$ cat config.mk
export PLATFORM = ihp-sg13g2
export DESIGN_NAME = interp_sched_flat
export DESIGN_NICKNAME = d
export VERILOG_FILES = /design/src/rtl/interp_sched_if.sv /design/src/rtl/interp_sched.sv /design/src/flat_wrapper.sv
export SDC_FILE = /design/constraint.sdc
export NUM_CORES = 1
export LEC_CHECK = 0
export ABC_AREA = 1
export BUFFER_PORTS_ARGS = -buffer_cell sg13g2_buf_2
export CORE_ASPECT_RATIO = 0.75
export CORE_UTILIZATION = 30
export DETAILED_ROUTE_END_ITERATION = 12
export PLACE_DENSITY = 0.56
export RECOVER_POWER = 100
export SYNTH_ARGS = -nofsm -noshare
export SYNTH_HDL_FRONTEND = slang
export SYNTH_SLANG_ARGS = --single-unit
$ cat constraint.sdc
create_clock -name clk -period 6.25 [get_ports clk]
set_input_delay 0.625 -clock clk [delete_from_list [all_inputs] [get_ports clk]]
set_output_delay 0.625 -clock clk [all_outputs]
set_load 0.05 [all_outputs]
$ cat src/rtl/interp_sched_if.sv
// Bus between the interpolator scheduler, its sample source, the interpolator and the output sink.
// INTERP_SCHED_STATS_EN adds the out_cnt/replay_cnt/stall_cnt statistics signals.
interface interp_sched_if #(
   parameter int DATA_WIDTH = 19,
   parameter int MU_FRAC    = 16
);
   logic                  en;
   logic [MU_FRAC:0]      cfg_step;
   logic                  s_valid;
   logic                  s_ready;
   logic [DATA_WIDTH-1:0] s_data;
   logic [DATA_WIDTH-1:0] intp_data;
   logic [DATA_WIDTH-1:0] intp_mu;
   logic [DATA_WIDTH-1:0] intp_out;
   logic                  m_valid;
   logic [DATA_WIDTH-1:0] m_data;
   logic                  stall;
`ifdef INTERP_SCHED_STATS_EN
   logic [15:0]           out_cnt;
   logic [15:0]           replay_cnt;
   logic [15:0]           stall_cnt;

   modport master (
      output en, cfg_step, s_valid, s_data, intp_out,
      input  s_ready, intp_data, intp_mu, m_valid, m_data, stall,
      input  out_cnt, replay_cnt, stall_cnt
   );
   modport slave (
      input  en, cfg_step, s_valid, s_data, intp_out,
      output s_ready, intp_data, intp_mu, m_valid, m_data, stall,
      output out_cnt, replay_cnt, stall_cnt
   );
`else
   modport master (
      output en, cfg_step, s_valid, s_data, intp_out,
      input  s_ready, intp_data, intp_mu, m_valid, m_data, stall
   );
   modport slave (
      input  en, cfg_step, s_valid, s_data, intp_out,
      output s_ready, intp_data, intp_mu, m_valid, m_data, stall
   );
`endif
endinterface

$ cat src/rtl/interp_sched.sv
// Sample-rate scheduler for the float cubic interpolator: NCO window/mu decisions and tap-slot sequencing.
// Optional statistics counters are enabled with INTERP_SCHED_STATS_EN.
//
// state  | meaning
// IDLE   | disabled, waiting for en
// PRIME  | filling the 4-sample history, no output
// DECIDE | waiting for a needed sample (after PRIME or a source gap)
// SLOT1  | coherent advance: one slot presenting the newest sample
// REPLAY | four slots re-presenting the whole window to rebuild the delay line
module interp_sched #(
   parameter int DATA_WIDTH = 19,
   parameter int MU_FRAC    = 16,
   parameter int SLOT_LEN   = 9,
   parameter int OUT_LAT    = 8
) (
   input  logic             clk,
   input  logic             rst_n,
   interp_sched_if.slave    bus
);
   localparam int SCW  = $clog2(SLOT_LEN);
   localparam int MANT = DATA_WIDTH - 9;
   localparam logic [MU_FRAC:0] ONE = {1'b1, {MU_FRAC{1'b0}}};

   localparam logic [2:0] S_IDLE   = 3'd0;
   localparam logic [2:0] S_PRIME  = 3'd1;
   localparam logic [2:0] S_DECIDE = 3'd2;
   localparam logic [2:0] S_SLOT1  = 3'd3;
   localparam logic [2:0] S_REPLAY = 3'd4;

   logic [2:0]            state;
   logic [SCW-1:0]        slot_cyc;
   logic [1:0]            rep_idx;
   logic [1:0]            prime_cnt;
   logic [MU_FRAC:0]      acc;
   logic                  coherent;
   logic [DATA_WIDTH-1:0] hist [4];

   logic [DATA_WIDTH-1:0] intp_data_r, intp_mu_r, m_data_r;
   logic                  m_valid_r, stall_r;

   logic [MU_FRAC:0]      step_sat, acc_base, acc_dec;
   logic                  out_slot, slot_last, cap, decide_pt, need, s_ready_c, hs;
   logic                  adv, coh_eff, wait_now, stall_set, go_slot1, go_replay;
   logic [DATA_WIDTH-1:0] hist_sh [4];

   // Float rendering of the NCO fraction: normalise on the leading one, truncate the mantissa.
   function automatic logic [DATA_WIDTH-1:0] mu_conv(input logic [MU_FRAC-1:0] f);
      logic [MU_FRAC-1:0] norm;
      logic [7:0]         e;
      int                 p;
      p = 0;
      for (int i = 0; i < MU_FRAC; i++)
         if (f[i]) p = i;
      norm = f << (MU_FRAC - 1 - p);
      e    = 8'(127 - MU_FRAC + p);
      mu_conv = (f == '0) ? '0 : {1'b0, e, norm[MU_FRAC-2 -: MANT]};
   endfunction

   always_comb begin
      step_sat  = (bus.cfg_step > ONE) ? ONE : bus.cfg_step;
      out_slot  = (state == S_SLOT1) || ((state == S_REPLAY) && (rep_idx == 2'd3));
      slot_last = (slot_cyc == SCW'(SLOT_LEN - 1));
      cap       = bus.en && out_slot && (slot_cyc == SCW'(OUT_LAT));
      decide_pt = bus.en && ((state == S_DECIDE) || (out_slot && slot_last));
      // In the output slot the step is applied combinationally so the decision sees the new phase.
      acc_base  = (state == S_DECIDE) ? acc : acc + step_sat;
      need      = acc_base[MU_FRAC];
      s_ready_c = bus.en && ((state == S_PRIME) || (decide_pt && need));
      hs        = bus.s_valid && s_ready_c;
      adv       = need && hs;
      acc_dec   = adv ? acc_base - ONE : acc_base;
      // Capture in the output slot has happened by its last cycle, even when OUT_LAT is that cycle.
      coh_eff   = out_slot || coherent;
      wait_now  = decide_pt && need && !bus.s_valid;
      stall_set = wait_now && (state != S_DECIDE);
      go_slot1  = decide_pt && !wait_now && coh_eff && adv;
      go_replay = decide_pt && !wait_now && !(coh_eff && adv);
      hist_sh   = hist;
      if (hs) begin
         hist_sh[0] = hist[1];
         hist_sh[1] = hist[2];
         hist_sh[2] = hist[3];
         hist_sh[3] = bus.s_data;
      end
   end

   always_ff @(posedge clk or negedge rst_n) begin
      if (!rst_n) begin
         state       <= S_IDLE;
         slot_cyc    <= '0;
         rep_idx     <= '0;
         prime_cnt   <= '0;
         acc         <= '0;
         coherent    <= 1'b0;
         intp_data_r <= '0;
         intp_mu_r   <= '0;
         m_data_r    <= '0;
         m_valid_r   <= 1'b0;
         stall_r     <= 1'b0;
         for (int i = 0; i < 4; i++) hist[i] <= '0;
      end else if (!bus.en) begin
         state     <= S_IDLE;
         slot_cyc  <= '0;
         rep_idx   <= '0;
         prime_cnt <= '0;
         acc       <= '0;
         coherent  <= 1'b0;
         m_valid_r <= 1'b0;
         stall_r   <= 1'b0;
      end else begin
         m_valid_r <= cap;
         stall_r   <= stall_set;
         hist      <= hist_sh;
         if (cap) begin
            m_data_r <= bus.intp_out;
            coherent <= 1'b1;
         end
         case (state)
            S_IDLE: begin
               state     <= S_PRIME;
               prime_cnt <= '0;
            end
            S_PRIME: begin
               if (hs) begin
                  prime_cnt <= prime_cnt + 2'd1;
                  if (prime_cnt == 2'd3) begin
                     state    <= S_DECIDE;
                     acc      <= '0;
                     coherent <= 1'b0;
                  end
               end
            end
            default: begin
               if (wait_now) begin
                  state    <= S_DECIDE;
                  acc      <= acc_base;
                  coherent <= 1'b0;
               end else if (decide_pt) begin
                  acc       <= acc_dec;
                  intp_mu_r <= mu_conv(acc_dec[MU_FRAC-1:0]);
                  slot_cyc  <= '0;
                  rep_idx   <= '0;
                  if (go_slot1) begin
                     state       <= S_SLOT1;
                     intp_data_r <= hist_sh[3];
                  end else begin
                     state       <= S_REPLAY;
                     intp_data_r <= hist_sh[0];
                  end
               end else if (slot_last) begin
                  slot_cyc    <= '0;
                  rep_idx     <= rep_idx + 2'd1;
                  intp_data_r <= hist[rep_idx + 2'd1];
               end else begin
                  slot_cyc <= slot_cyc + SCW'(1);
               end
            end
         endcase
      end
   end

   assign bus.s_ready   = s_ready_c;
   assign bus.intp_data = intp_data_r;
   assign bus.intp_mu   = intp_mu_r;
   assign bus.m_valid   = m_valid_r;
   assign bus.m_data    = m_data_r;
   assign bus.stall     = stall_r;

`ifdef INTERP_SCHED_STATS_EN
   logic [15:0] out_cnt, replay_cnt, stall_cnt;

   always_ff @(posedge clk or negedge rst_n) begin
      if (!rst_n) begin
         out_cnt    <= '0;
         replay_cnt <= '0;
         stall_cnt  <= '0;
      end else if (!bus.en) begin
         out_cnt    <= '0;
         replay_cnt <= '0;
         stall_cnt  <= '0;
      end else begin
         if (m_valid_r && (out_cnt != 16'hFFFF))    out_cnt    <= out_cnt + 16'd1;
         if (go_replay && (replay_cnt != 16'hFFFF)) replay_cnt <= replay_cnt + 16'd1;
         if (stall_r && (stall_cnt != 16'hFFFF))    stall_cnt  <= stall_cnt + 16'd1;
      end
   end

   assign bus.out_cnt    = out_cnt;
   assign bus.replay_cnt = replay_cnt;
   assign bus.stall_cnt  = stall_cnt;
`endif
endmodule

$ cat src/flat_wrapper.sv
// flat-port wrapper written by rule: the top's interface ports become plain ports
module interp_sched_flat 
#(
   parameter int DATA_WIDTH = 19,
   parameter int MU_FRAC    = 16,
   parameter int SLOT_LEN   = 9,
   parameter int OUT_LAT    = 8
)
  (clk, rst_n, bus_en, bus_cfg_step, bus_s_valid, bus_s_data, bus_intp_out, bus_s_ready, bus_intp_data, bus_intp_mu, bus_m_valid, bus_m_data, bus_stall);
  interp_sched_if #(.DATA_WIDTH(DATA_WIDTH), .MU_FRAC(MU_FRAC)) bus_i ();
  input  logic clk;
  input  logic rst_n;
  input wire logic [$bits(bus_i.en)-1:0] bus_en;
  input wire logic [$bits(bus_i.cfg_step)-1:0] bus_cfg_step;
  input wire logic [$bits(bus_i.s_valid)-1:0] bus_s_valid;
  input wire logic [$bits(bus_i.s_data)-1:0] bus_s_data;
  input wire logic [$bits(bus_i.intp_out)-1:0] bus_intp_out;
  output wire logic [$bits(bus_i.s_ready)-1:0] bus_s_ready;
  output wire logic [$bits(bus_i.intp_data)-1:0] bus_intp_data;
  output wire logic [$bits(bus_i.intp_mu)-1:0] bus_intp_mu;
  output wire logic [$bits(bus_i.m_valid)-1:0] bus_m_valid;
  output wire logic [$bits(bus_i.m_data)-1:0] bus_m_data;
  output wire logic [$bits(bus_i.stall)-1:0] bus_stall;
  assign bus_i.en = bus_en;
  assign bus_i.cfg_step = bus_cfg_step;
  assign bus_i.s_valid = bus_s_valid;
  assign bus_i.s_data = bus_s_data;
  assign bus_i.intp_out = bus_intp_out;
  assign bus_s_ready = bus_i.s_ready;
  assign bus_intp_data = bus_i.intp_data;
  assign bus_intp_mu = bus_i.intp_mu;
  assign bus_m_valid = bus_i.m_valid;
  assign bus_m_data = bus_i.m_data;
  assign bus_stall = bus_i.stall;
  interp_sched #(.DATA_WIDTH(DATA_WIDTH), .MU_FRAC(MU_FRAC), .SLOT_LEN(SLOT_LEN), .OUT_LAT(OUT_LAT)) u_core (.clk(clk), .rst_n(rst_n), .bus(bus_i));
endmodule
==> run metrics, run 1 <==
GRT Util Overall 6.50%; area growth from synthesis to layout 14.2%; largest net degree at the start of global routing 17; Slowest cell on crit path nor3_1; CTS Buffer Depth 3; die width 306 um; CTS tree built; final setup vio count 0; Root Buffer buf_8; max-capacitance violation count 0; TritonRoute pass-1 iters 5; area post-placement 17600 sq um; routability cong. 0.480; logic gate share of total power 30.1%; Post-CTS Setup Bufs 0; post-layout min period 3.99 ns; startpoint types input pin; # Taps 0; failing checks max-fanout violations; critical path's most frequent cell nand2_1; final setup TNS 0 ns; synthesized area per cell 14.5 sq um; CTS H-tree depth 5; Ys Warns 1; maximum vdd drop 0.00501 V; # resized after CTS 0; total length of routed wires 35.9 mm; Post-DP HPWL 28.3 mm; post-synth top area share 47.6%; RSZ-0062 raised after global routing no; floorplan row count 53; period utilisation layout 63.8%; Setup Skew 0.0110 ns; vias per std cell 5.96; switching share of total power 31.8%; CTS Buf Count 49; Ports 119; max-fanout violation count 1; Total Die Area 73000 sq um; pre-CTS WS 2.08 ns; Design Area, Final 18900 sq um; WS Path Type in2reg; Routed Antenna Nets 0; DRT iter0 DRCs 319; Worst-path clk slew 0.03 ns; Remaining DRCs 0; CP required 6.51 ns; Clk pwr share 24.5%; Switch Pwr 1450 uW; PortBufs 116; antenna cells 0; CP max stage delay 0.49 ns; PnR worst setup slack 2.26 ns; internal cell power 3100 uW; status finished, violations left; CP Max Fanout 8; Die H 238 um; core area 54200 sq um; Final Hold Vio Count 0; vias in the first global route 8612; first-pass GRT wire length 56.6 mm; max-slew violations 0; # nets final 1406; flops & latches, synth 161; Worst EP arrival 4.24 ns; cell count after synthesis 1139; Wirelength per Cell 26.6 um; later-pin clock latency in the skew report 0.38 ns; FILL cells 3601; Max-Slew Margin vs Limit 79.2%; Sink Count 161; Overflow after GRT 0; initial antenna violation count 0; # hold bufs at CTS 0; max frequency 251 MHz; via count 8025; Worst Max-Slew Pin Slew 0.522 ns; Pleak 2.29 uW; crit end category register; pwr dens 241 nW/um^2; Synth area leaders dfrbpq_1 (48%), nand2_1 (11%), o21ai_1 (6.3%); layout cell share with drive strength beyond 1 11.5%; power share of the sequential group 45.4%; Multi-input gate area 7230 sq um; Initial Util 30.5%; library cells used by synthesis 33; Cell Area, Synth 16600 sq um; hold crit path type reg2reg; post-layout util 34.8%; Seq/Total Area, Yosys 47.6%; Synth area leader dfrbpq_1; Reg area 7890 sq um
## cells by family after synthesis
group	after synthesis	share of synthesized area (%)
compound gates	253	14.9
xor+xnor	9	0.789
buf+inv	166	7.96
flops	161	47.6
mux	23	2.52
other cells	1	0.0438
simple gates	526	26.1
## cell type report
cell class	count	area share [%]
repair buffers	216	8.83
clock inverters	1	0.0288
clock buffers	49	7.96
flip-flops and latches	161	41.7
multi-input cells	811	38.2
inverters	106	3.13
tie cells	2	0.0768
## Yosys cell counts
library cell  instances
nor2_2               15
nand2_1             247
xor2_1                6
xnor2_1               3
a22oi_1              36
nand3b_1              5
nor4_2                1
buf_8                 8
nand2b_1             15
mux2_1               23
buf_16                1
a21oi_1              80
nor3_1                3
and3_1                3
inv_1                99
nor2_1               94
and2_1               10
inv_2                 4
a21o_1                4
dfrbpq_1            161
nor2b_1              12
nor4_1                1
inv_4                 3
nor3_2                4
tielo                 1
o21ai_1             115
buf_2                18
buf_4                11
buf_1                22
nand2_2              38
nand3_1              78
a21oi_2              17
a221oi_1              1
## worst max-delay path, delay by kind of cell
kind                   cells  cell delay, ns
AOI/OAI and AO/OA          1            0.08
buffers and inverters      4            0.70
and+or+nand+nor           35            2.83
## cells in the final DEF, fill, tap and decap left out, drive strengths merged, types with 10 or more instances in the layout
cell type / n
nand2: 285
buf: 265
dfrbpq: 161
o21ai: 115
nor2: 109
inv: 107
a21oi: 97
nand3: 78
a22oi: 36
mux2: 23
nand2b: 15
nor2b: 12
and2: 10
## routing by layer
layer	up-vias	share of wire (%)	GRT usage, %	routed length [um]
Metal2	3681	51	14.7	18200
Metal3	74	48	11.6	17300
Metal4	8	0.75	0	268
Metal1	4262	-	-	-
Metal5	-	0.12	0	44
## stage by stage
step,power (uW),hold slack (ns),std cells
floorplan,3100,0.261,1140
global placement,3490,0.273,1296
detailed placement,3490,0.282,1296
CTS,4610,0.290,1346
global route,4800,0.310,1346
finish,4550,0.290,1346
## state kept, by name, summed over array words and instances, names as in the netlist
signal and count:
u_core.prime_cnt 2, u_core.bus.m_data 19, u_core.coherent 1, u_core.bus.intp_mu 16, u_core.bus.intp_data 19, u_core.state 3
u_core.bus.m_valid 1, u_core.hist 76, u_core.acc 17, u_core.bus.stall 1, u_core.slot_cyc 4, u_core.rep_idx 2
## final timing paths
kind / start / to / slack (ns) / depth (start not counted)
min in group asynchronous: rst_n / u_core.hist[43]$_DFFE_PN0P_ / 0.54 / 1
setup reg to reg: u_core.acc[0]$_DFFE_PN0P_ / u_core.bus.intp_data[15]$_DFFE_PN0P_ / 2.78 / 33
hold / removal: u_core.acc[7]$_DFFE_PN0P_ / u_core.acc[7]$_DFFE_PN0P_ / 0.29 / 2
max in group asynchronous: rst_n / u_core.acc[0]$_DFFE_PN0P_ / 4.33 / 7
hold reg to reg: u_core.acc[7]$_DFFE_PN0P_ / u_core.acc[7]$_DFFE_PN0P_ / 0.29 / 2
setup / recovery: bus_cfg_step[12] / u_core.bus.intp_data[15]$_DFFE_PN0P_ / 2.26 / 40
## power by group through the flow
stage | registers [uW] | logic, uW | clock network [uW]
after CTS | 2070 | 1420 | 1130
after floorplan | 2240 | 869 | 0
after global routing | 2100 | 1530 | 1170
after detailed placement | 2080 | 1410 | 0
final | 2070 | 1370 | 1120
after global placement | 2080 | 1410 | 0
Note: power is estimated with default switching activity, not from simulation.
==> inputs of run 2 (changes only) <==
==> constraint.sdc (replaced) <==
create_clock -name clk -period 4.1 [get_ports clk]
set_input_delay 0.41 -clock clk [delete_from_list [all_inputs] [get_ports clk]]
set_output_delay 0.41 -clock clk [all_outputs]
set_load 0.05 [all_outputs]
==> run 2 against run 1 <==
  * Via count shrank 0.87%
  * Combinational power grew 54%
  * Highest routed layer is now Metal4
  * The run still ends with max-fanout violations unresolved
  * First-iteration DRC count shrank 17%
  * Global-route usage is essentially flat
  * Final cell count grew 0.52%
  * Clock skew shrank 0.0043 ns
  * Worst setup slack lost 1.7 ns
  * Hold slack lost 0.079 ns
  * Total power grew 53%
==> run metrics, run 2 (synthesis gave the netlist of run 1 again) <==
CP Max Fanout 8 (unchanged); post-layout min period 3.51 ns; Slowest cell on crit path a21oi_1; Metal3 wire len 17.7 mm (+1.9%); worst reg-to-reg setup slack 0.87 ns (-1.91 ns); max FFs per register 76 (unchanged); FF-to-FF path depth 33 (unchanged); Root Buffer buf_8; Pleak 2.28 uW (-0.30%); Post-CTS Setup Bufs 0 (unchanged); Total Die Area 73000 sq um (unchanged); # hold bufs at CTS 0 (unchanged); Biggest register u_core.hist; antenna cells 0 (unchanged); Sink Count 161 (unchanged); TritonRoute pass-1 iters 4 (-1); vias per std cell 5.88 (-1.4%); max-capacitance violation count 0 (unchanged); pre-CTS WS 0.324 ns (-1.75 ns); Overflow after GRT 0 (unchanged); Remaining DRCs 0 (unchanged); total length of routed wires 36.3 mm (+1.1%); Wirelength per Cell 26.8 um (+0.55%); area growth from synthesis to layout 14.8%; CTS tree built; Post-DP HPWL 28.5 mm (+0.97%); GRT Util Overall 6.55% (+0.043 points); WL Metal4 317 um (+18%); RSZ-0062 raised after global routing no; startpoint types input pin; # resized after CTS 0 (unchanged); DRT iter0 DRCs 264 (-17%); Max-Slew Margin vs Limit 84.1% (+5.0 points); Ports 119 (unchanged); largest net degree at the start of global routing 17 (unchanged); core area 54200 sq um (unchanged); Die H 238 um (unchanged); CTS H-tree depth 5 (unchanged); # Taps 0 (unchanged); first-pass GRT wire length 56.9 mm (+0.62%); period utilisation layout 85.7%; final setup vio count 0 (unchanged); initial antenna violation count 0 (unchanged); final setup TNS 0 ns (unchanged); failing checks max-fanout violations; Final Hold Vio Count 0 (unchanged); floorplan row count 53 (unchanged); Initial Util 30.5% (unchanged); max frequency 285 MHz; maximum vdd drop 0.00600 V (+20%); vias in the first global route 8590 (-0.26%); CP max stage delay 0.33 ns (-0.16 ns); die width 306 um (unchanged); CTS Buffer Depth 3 (unchanged); max-fanout violation count 1 (unchanged); Worst Max-Slew Pin Slew 0.398 ns (-0.124 ns); pwr dens 366 nW/um^2 (+52%); Routed Metal2 length 18.3 mm (+0.25%); hold path depth 3 (+1); Worst-path clk slew 0.03 ns (about the same); PnR worst setup slack 0.588 ns (-1.68 ns); via count 7955 (-0.87%); later-pin clock latency in the skew report 0.37 ns (about the same); max-slew violations 0 (unchanged); hold crit path type in2reg; layout cell share with drive strength beyond 1 12.3% (+0.83 points); status finished, violations left; commonest non-fill, non-tap cells in the layout nand2_1 (261), buf_1 (162), dfrbpq_1 (161); routability cong. 0.478 (-0.54%); crit end category register; critical path's most frequent cell nand2_1; Worst EP arrival 3.76 ns (-0.48 ns); PortBufs 116 (unchanged); most common cell after layout, fill and taps aside nand2_1; CP required 4.35 ns (-2.16 ns); CTS Buf Count 49 (unchanged); WS Path Type in2reg; Setup Skew 0.00665 ns (-0.00434 ns); # nets final 1413 (+0.50%); Routed Antenna Nets 0 (unchanged)
[run 2: cell count changes in the layout (fill, tap and decap cells not counted)]
cell,before,now
buf_1,160,162
nor2_2,11,10
a21oi_2,13,15
nor2_1,98,99
nand2_2,18,24
nand2_1,267,261
a21oi_1,84,82
buf_2,56,60
buf_8,33,34
[run 2: report_power, final]
part | internal (uW) | total (uW) | switching (uW)
sequential | 2930 | 3150 | 220
clock | 1160 | 1690 | 534
combinational | 651 | 2110 | 1460
total | 4740 | 6950 | 2210
[run 2: routing by layer]
metal	GRT usage [%]	share of wire [%]
Metal2	14.6	50
Metal5	0	0
Metal3	11.8	49
Metal4	0	0.87
[run 2: layout make-up]
cell class                 count  area, sq um
clock buffer                  49         1500
clock inverter                 1         5.44
fill                        3597        35200
inverter                     106          591
multi-input combinational    811         7260
sequential                   161         7890
tie                            2         14.5
timing repair buffer         223         1740
[run 2: path summary, 6_finish.rpt]
kind | start | to
min in group asynchronous | rst_n | u_core.hist[19]$_DFFE_PN0P_
worst max-delay path | bus_cfg_step[6] | u_core.bus.intp_data[18]$_DFFE_PN0P_
worst min register to register | u_core.prime_cnt[1]$_DFFE_PN0P_ | u_core.prime_cnt[1]$_DFFE_PN0P_
worst max register to register | u_core.acc[0]$_DFFE_PN0P_ | u_core.bus.intp_data[18]$_DFFE_PN0P_
worst min-delay path | bus_s_data[14] | u_core.hist[14]$_DFFE_PN0P_
max in group asynchronous | rst_n | u_core.acc[4]$_DFFE_PN0P_
[run 2: worst max-delay path, delay by kind of cell]
| family | cells | cell delay (ns) |
|---|---|---|
| AO/OA/AOI/OAI | 4 | 0.69 |
| buffers and inverters | 4 | 0.49 |
| AND/OR/NAND/NOR | 31 | 2.17 |
[run 2: stage by stage]
stage               power [uW]  std cells  utilization [%]  hold slack (ns)  cell area (sq um)
detailed placement        5340       1303             32.6            0.277              17700
finish                    6950       1353             35.0            0.211              19000
global placement          5330       1302             32.6            0.276              17700
floorplan                 4730       1140                -            0.261              16600
CTS                       7050       1353             35.4            0.176              19200
global route              7340       1353             35.0            0.188              19000
==> inputs of run 3 (changes only) <==
--- a/config.mk
+++ b/config.mk
@@ -10,8 +10,9 @@
 export CORE_ASPECT_RATIO = 0.75
 export CORE_UTILIZATION = 30
 export DETAILED_ROUTE_END_ITERATION = 12
-export PLACE_DENSITY = 0.56
+export PLACE_DENSITY = 0.58
 export RECOVER_POWER = 100
+export SLEW_MARGIN = 20
 export SYNTH_ARGS = -nofsm -noshare
 export SYNTH_HDL_FRONTEND = slang
 export SYNTH_SLANG_ARGS = --single-unit
==> constraint.sdc (replaced) <==
create_clock -name clk -period 3.1 [get_ports clk]
set_input_delay 0.31 -clock clk [delete_from_list [all_inputs] [get_ports clk]]
set_output_delay 0.31 -clock clk [all_outputs]
set_load 0.05 [all_outputs]
==> run 3 against run 2 <==
  * The flow still finishes with violations (max-fanout violations)
  * Worst setup slack got worse by 0.35 ns
  * Flip-flop and latch count did not move
  * Final cell count rose by 5.8%
  * Clock power rose by 33%
  * Total power rose by 36%
  * Critical endpoint is now bus_s_ready
==> run metrics, run 3 (synthesis gave the netlist of run 1 again) <==
Routed Antenna Nets 0 (unchanged); PnR worst setup slack 0.240 ns (-0.348 ns); DRT iter0 DRCs 248 (-6.1%); Design Area, Final 20000 sq um (+5.1%); floorplan row count 53 (unchanged); CTS Buf Count 49 (unchanged); vias per std cell 5.79 (-1.5%); GRT Util Overall 6.68% (+0.13 points); final setup TNS 0 ns (unchanged); vias in the first global route 8877 (+3.3%); final setup vio count 0 (unchanged); most common cell after layout, fill and taps aside nand2_1; max-slew violations 0 (unchanged); post-layout min period 2.86 ns; Post-DP HPWL 29.2 mm (+2.5%); Total Die Area 73000 sq um (unchanged); crit end category output port; Worst-path clk slew 0.03 ns (about the same); PortBufs 116 (unchanged); Sink Count 161 (unchanged); first-pass GRT wire length 58.4 mm (+2.6%); initial antenna violation count 0 (unchanged); maximum vdd drop 0.00932 V (+55%); post-layout util 36.8% (+1.8 points); core area 54200 sq um (unchanged); CTS tree built; area post-placement 18500 sq um (+4.5%); CP required 2.79 ns (-1.56 ns); failing checks max-fanout violations; status finished, violations left; largest net degree at the start of global routing 17 (unchanged); WP buf/inv 4 (unchanged); Wirelength per Cell 25.9 um (-3.3%); startpoint types input pin; TritonRoute pass-1 iters 4 (unchanged); area growth from synthesis to layout 20.6%; Slowest cell on crit path o21ai_1; pwr dens 474 nW/um^2 (+30%); Inst Count DP 1378 (+5.8%); Root Buffer buf_8; critical path's most frequent cell nand2_2; Remaining DRCs 0 (unchanged); WS Path Type in2out; # nets final 1492 (+5.6%); max FFs per register 76 (unchanged); max frequency 350 MHz; Worst EP arrival 2.55 ns (-1.21 ns); final instance count without filler cells 1432 (+5.8%); CP Max Fanout 5 (-3); Die H 238 um (unchanged); Max-Slew Margin vs Limit 84.4% (+0.31 points); antenna cells 0 (unchanged); CP max stage delay 0.15 ns (-0.18 ns); # Taps 0 (unchanged); max-fanout violation count 1 (unchanged); commonest non-fill, non-tap cells in the layout nand2_1 (246), buf_1 (207), dfrbpq_1 (161); Worst Max-Slew Pin Slew 0.390 ns (-0.00777 ns); layout cell share with drive strength beyond 1 15.9% (+3.6 points); Biggest register u_core.hist; CTS Buffer Depth 3 (unchanged); pre-CTS WS -0.0419 ns (-0.366 ns); max-capacitance violation count 0 (unchanged); FILL cells 3559 (-1.1%); Initial Util 30.5% (unchanged); Overflow after GRT 0 (unchanged); Pleak 2.24 uW (-1.9%); CTS H-tree depth 5 (unchanged); Crit path max-delay family simple AND/OR/NAND/NOR gates; later-pin clock latency in the skew report 0.38 ns (about the same); Ports 119 (unchanged); total length of routed wires 37.1 mm (+2.4%); die width 306 um (unchanged); hold crit path type in2reg; via count 8289 (+4.2%); Final Hold Vio Count 0 (unchanged); period utilisation layout 92.3%; routability cong. 0.484 (+1.3%); Setup Skew 0.0166 ns (+0.00991 ns)
run 3: cell types whose count changed in the layout (fill, tap and decap cells not counted), sizes merged:
cell | previous run | this run
buf | 272 | 351
run 3: worst min-delay path, cell delays in order:
cell and delay, ns:
buf_2 0.06, nand2_1 0.04, o21ai_1 0.04
run 3: area by class of cell:
cell class                      instances  area (sq um)  share of cell area (%)
Multi-Input combinational cell        811          7350                    36.8
Timing Repair Buffer                  302          2600                    13.0
Clock buffer                           49          1500                    7.54
Sequential cell                       161          7890                    39.5
Inverter                              106           599                    3.00
Clock inverter                          1          5.44                  0.0273
Tie cell                                2          14.5                  0.0727
run 3: worst paths after layout:
check	slack (ns)	end	cells past startpoint	from
setup / recovery	0.24	bus_s_ready	34	bus_cfg_step[4]
hold / removal	0.11	u_core.hist[14]$_DFFE_PN0P_	3	bus_s_data[14]
setup reg to reg	0.41	u_core.bus.intp_mu[8]$_DFFE_PN0P_	32	u_core.acc[0]$_DFFE_PN0P_
hold reg to reg	0.29	u_core.bus.intp_data[15]$_DFFE_PN0P_	2	u_core.bus.intp_data[15]$_DFFE_PN0P_
max in group asynchronous	1.93	u_core.hist[1]$_DFFE_PN0P_	5	rst_n
min in group asynchronous	0.25	u_core.hist[63]$_DFFE_PN0P_	1	rst_n
run 3: power breakdown:
group	internal [uW]	total [uW]	switching, uW
Clock	1530	2250	720
Combinational	1060	3050	1990
Sequential	3880	4170	293
Total	6470	9470	3000
run 3: metrics by stage:
step           hold slack [ns]  total power, uW
6_report                 0.108             9470
5_1_grt                 0.0539            10000
4_1_cts                 0.0900             9550
3_5_place_dp             0.280             7280
3_3_place_gp             0.271             7250
2_1_floorplan            0.261             6260
run 3: per-layer routing:
metal | vias to the layer above | track usage (%) | routed length [um]
Metal2 | 3789 | 15.0 | 19000
Metal3 | 61 | 11.9 | 17800
Metal4 | 0 | 0 | 255
Metal5 | - | 0 | 0
Metal1 | 4439 | - | -
run 3: what timing repair did:
action	4_1_cts	5_1_grt
setup buffers	0	4
setup endpoints to repair	0	4
hold buffers	0	0
hold endpoints to repair	0	0
resized for setup	0	8
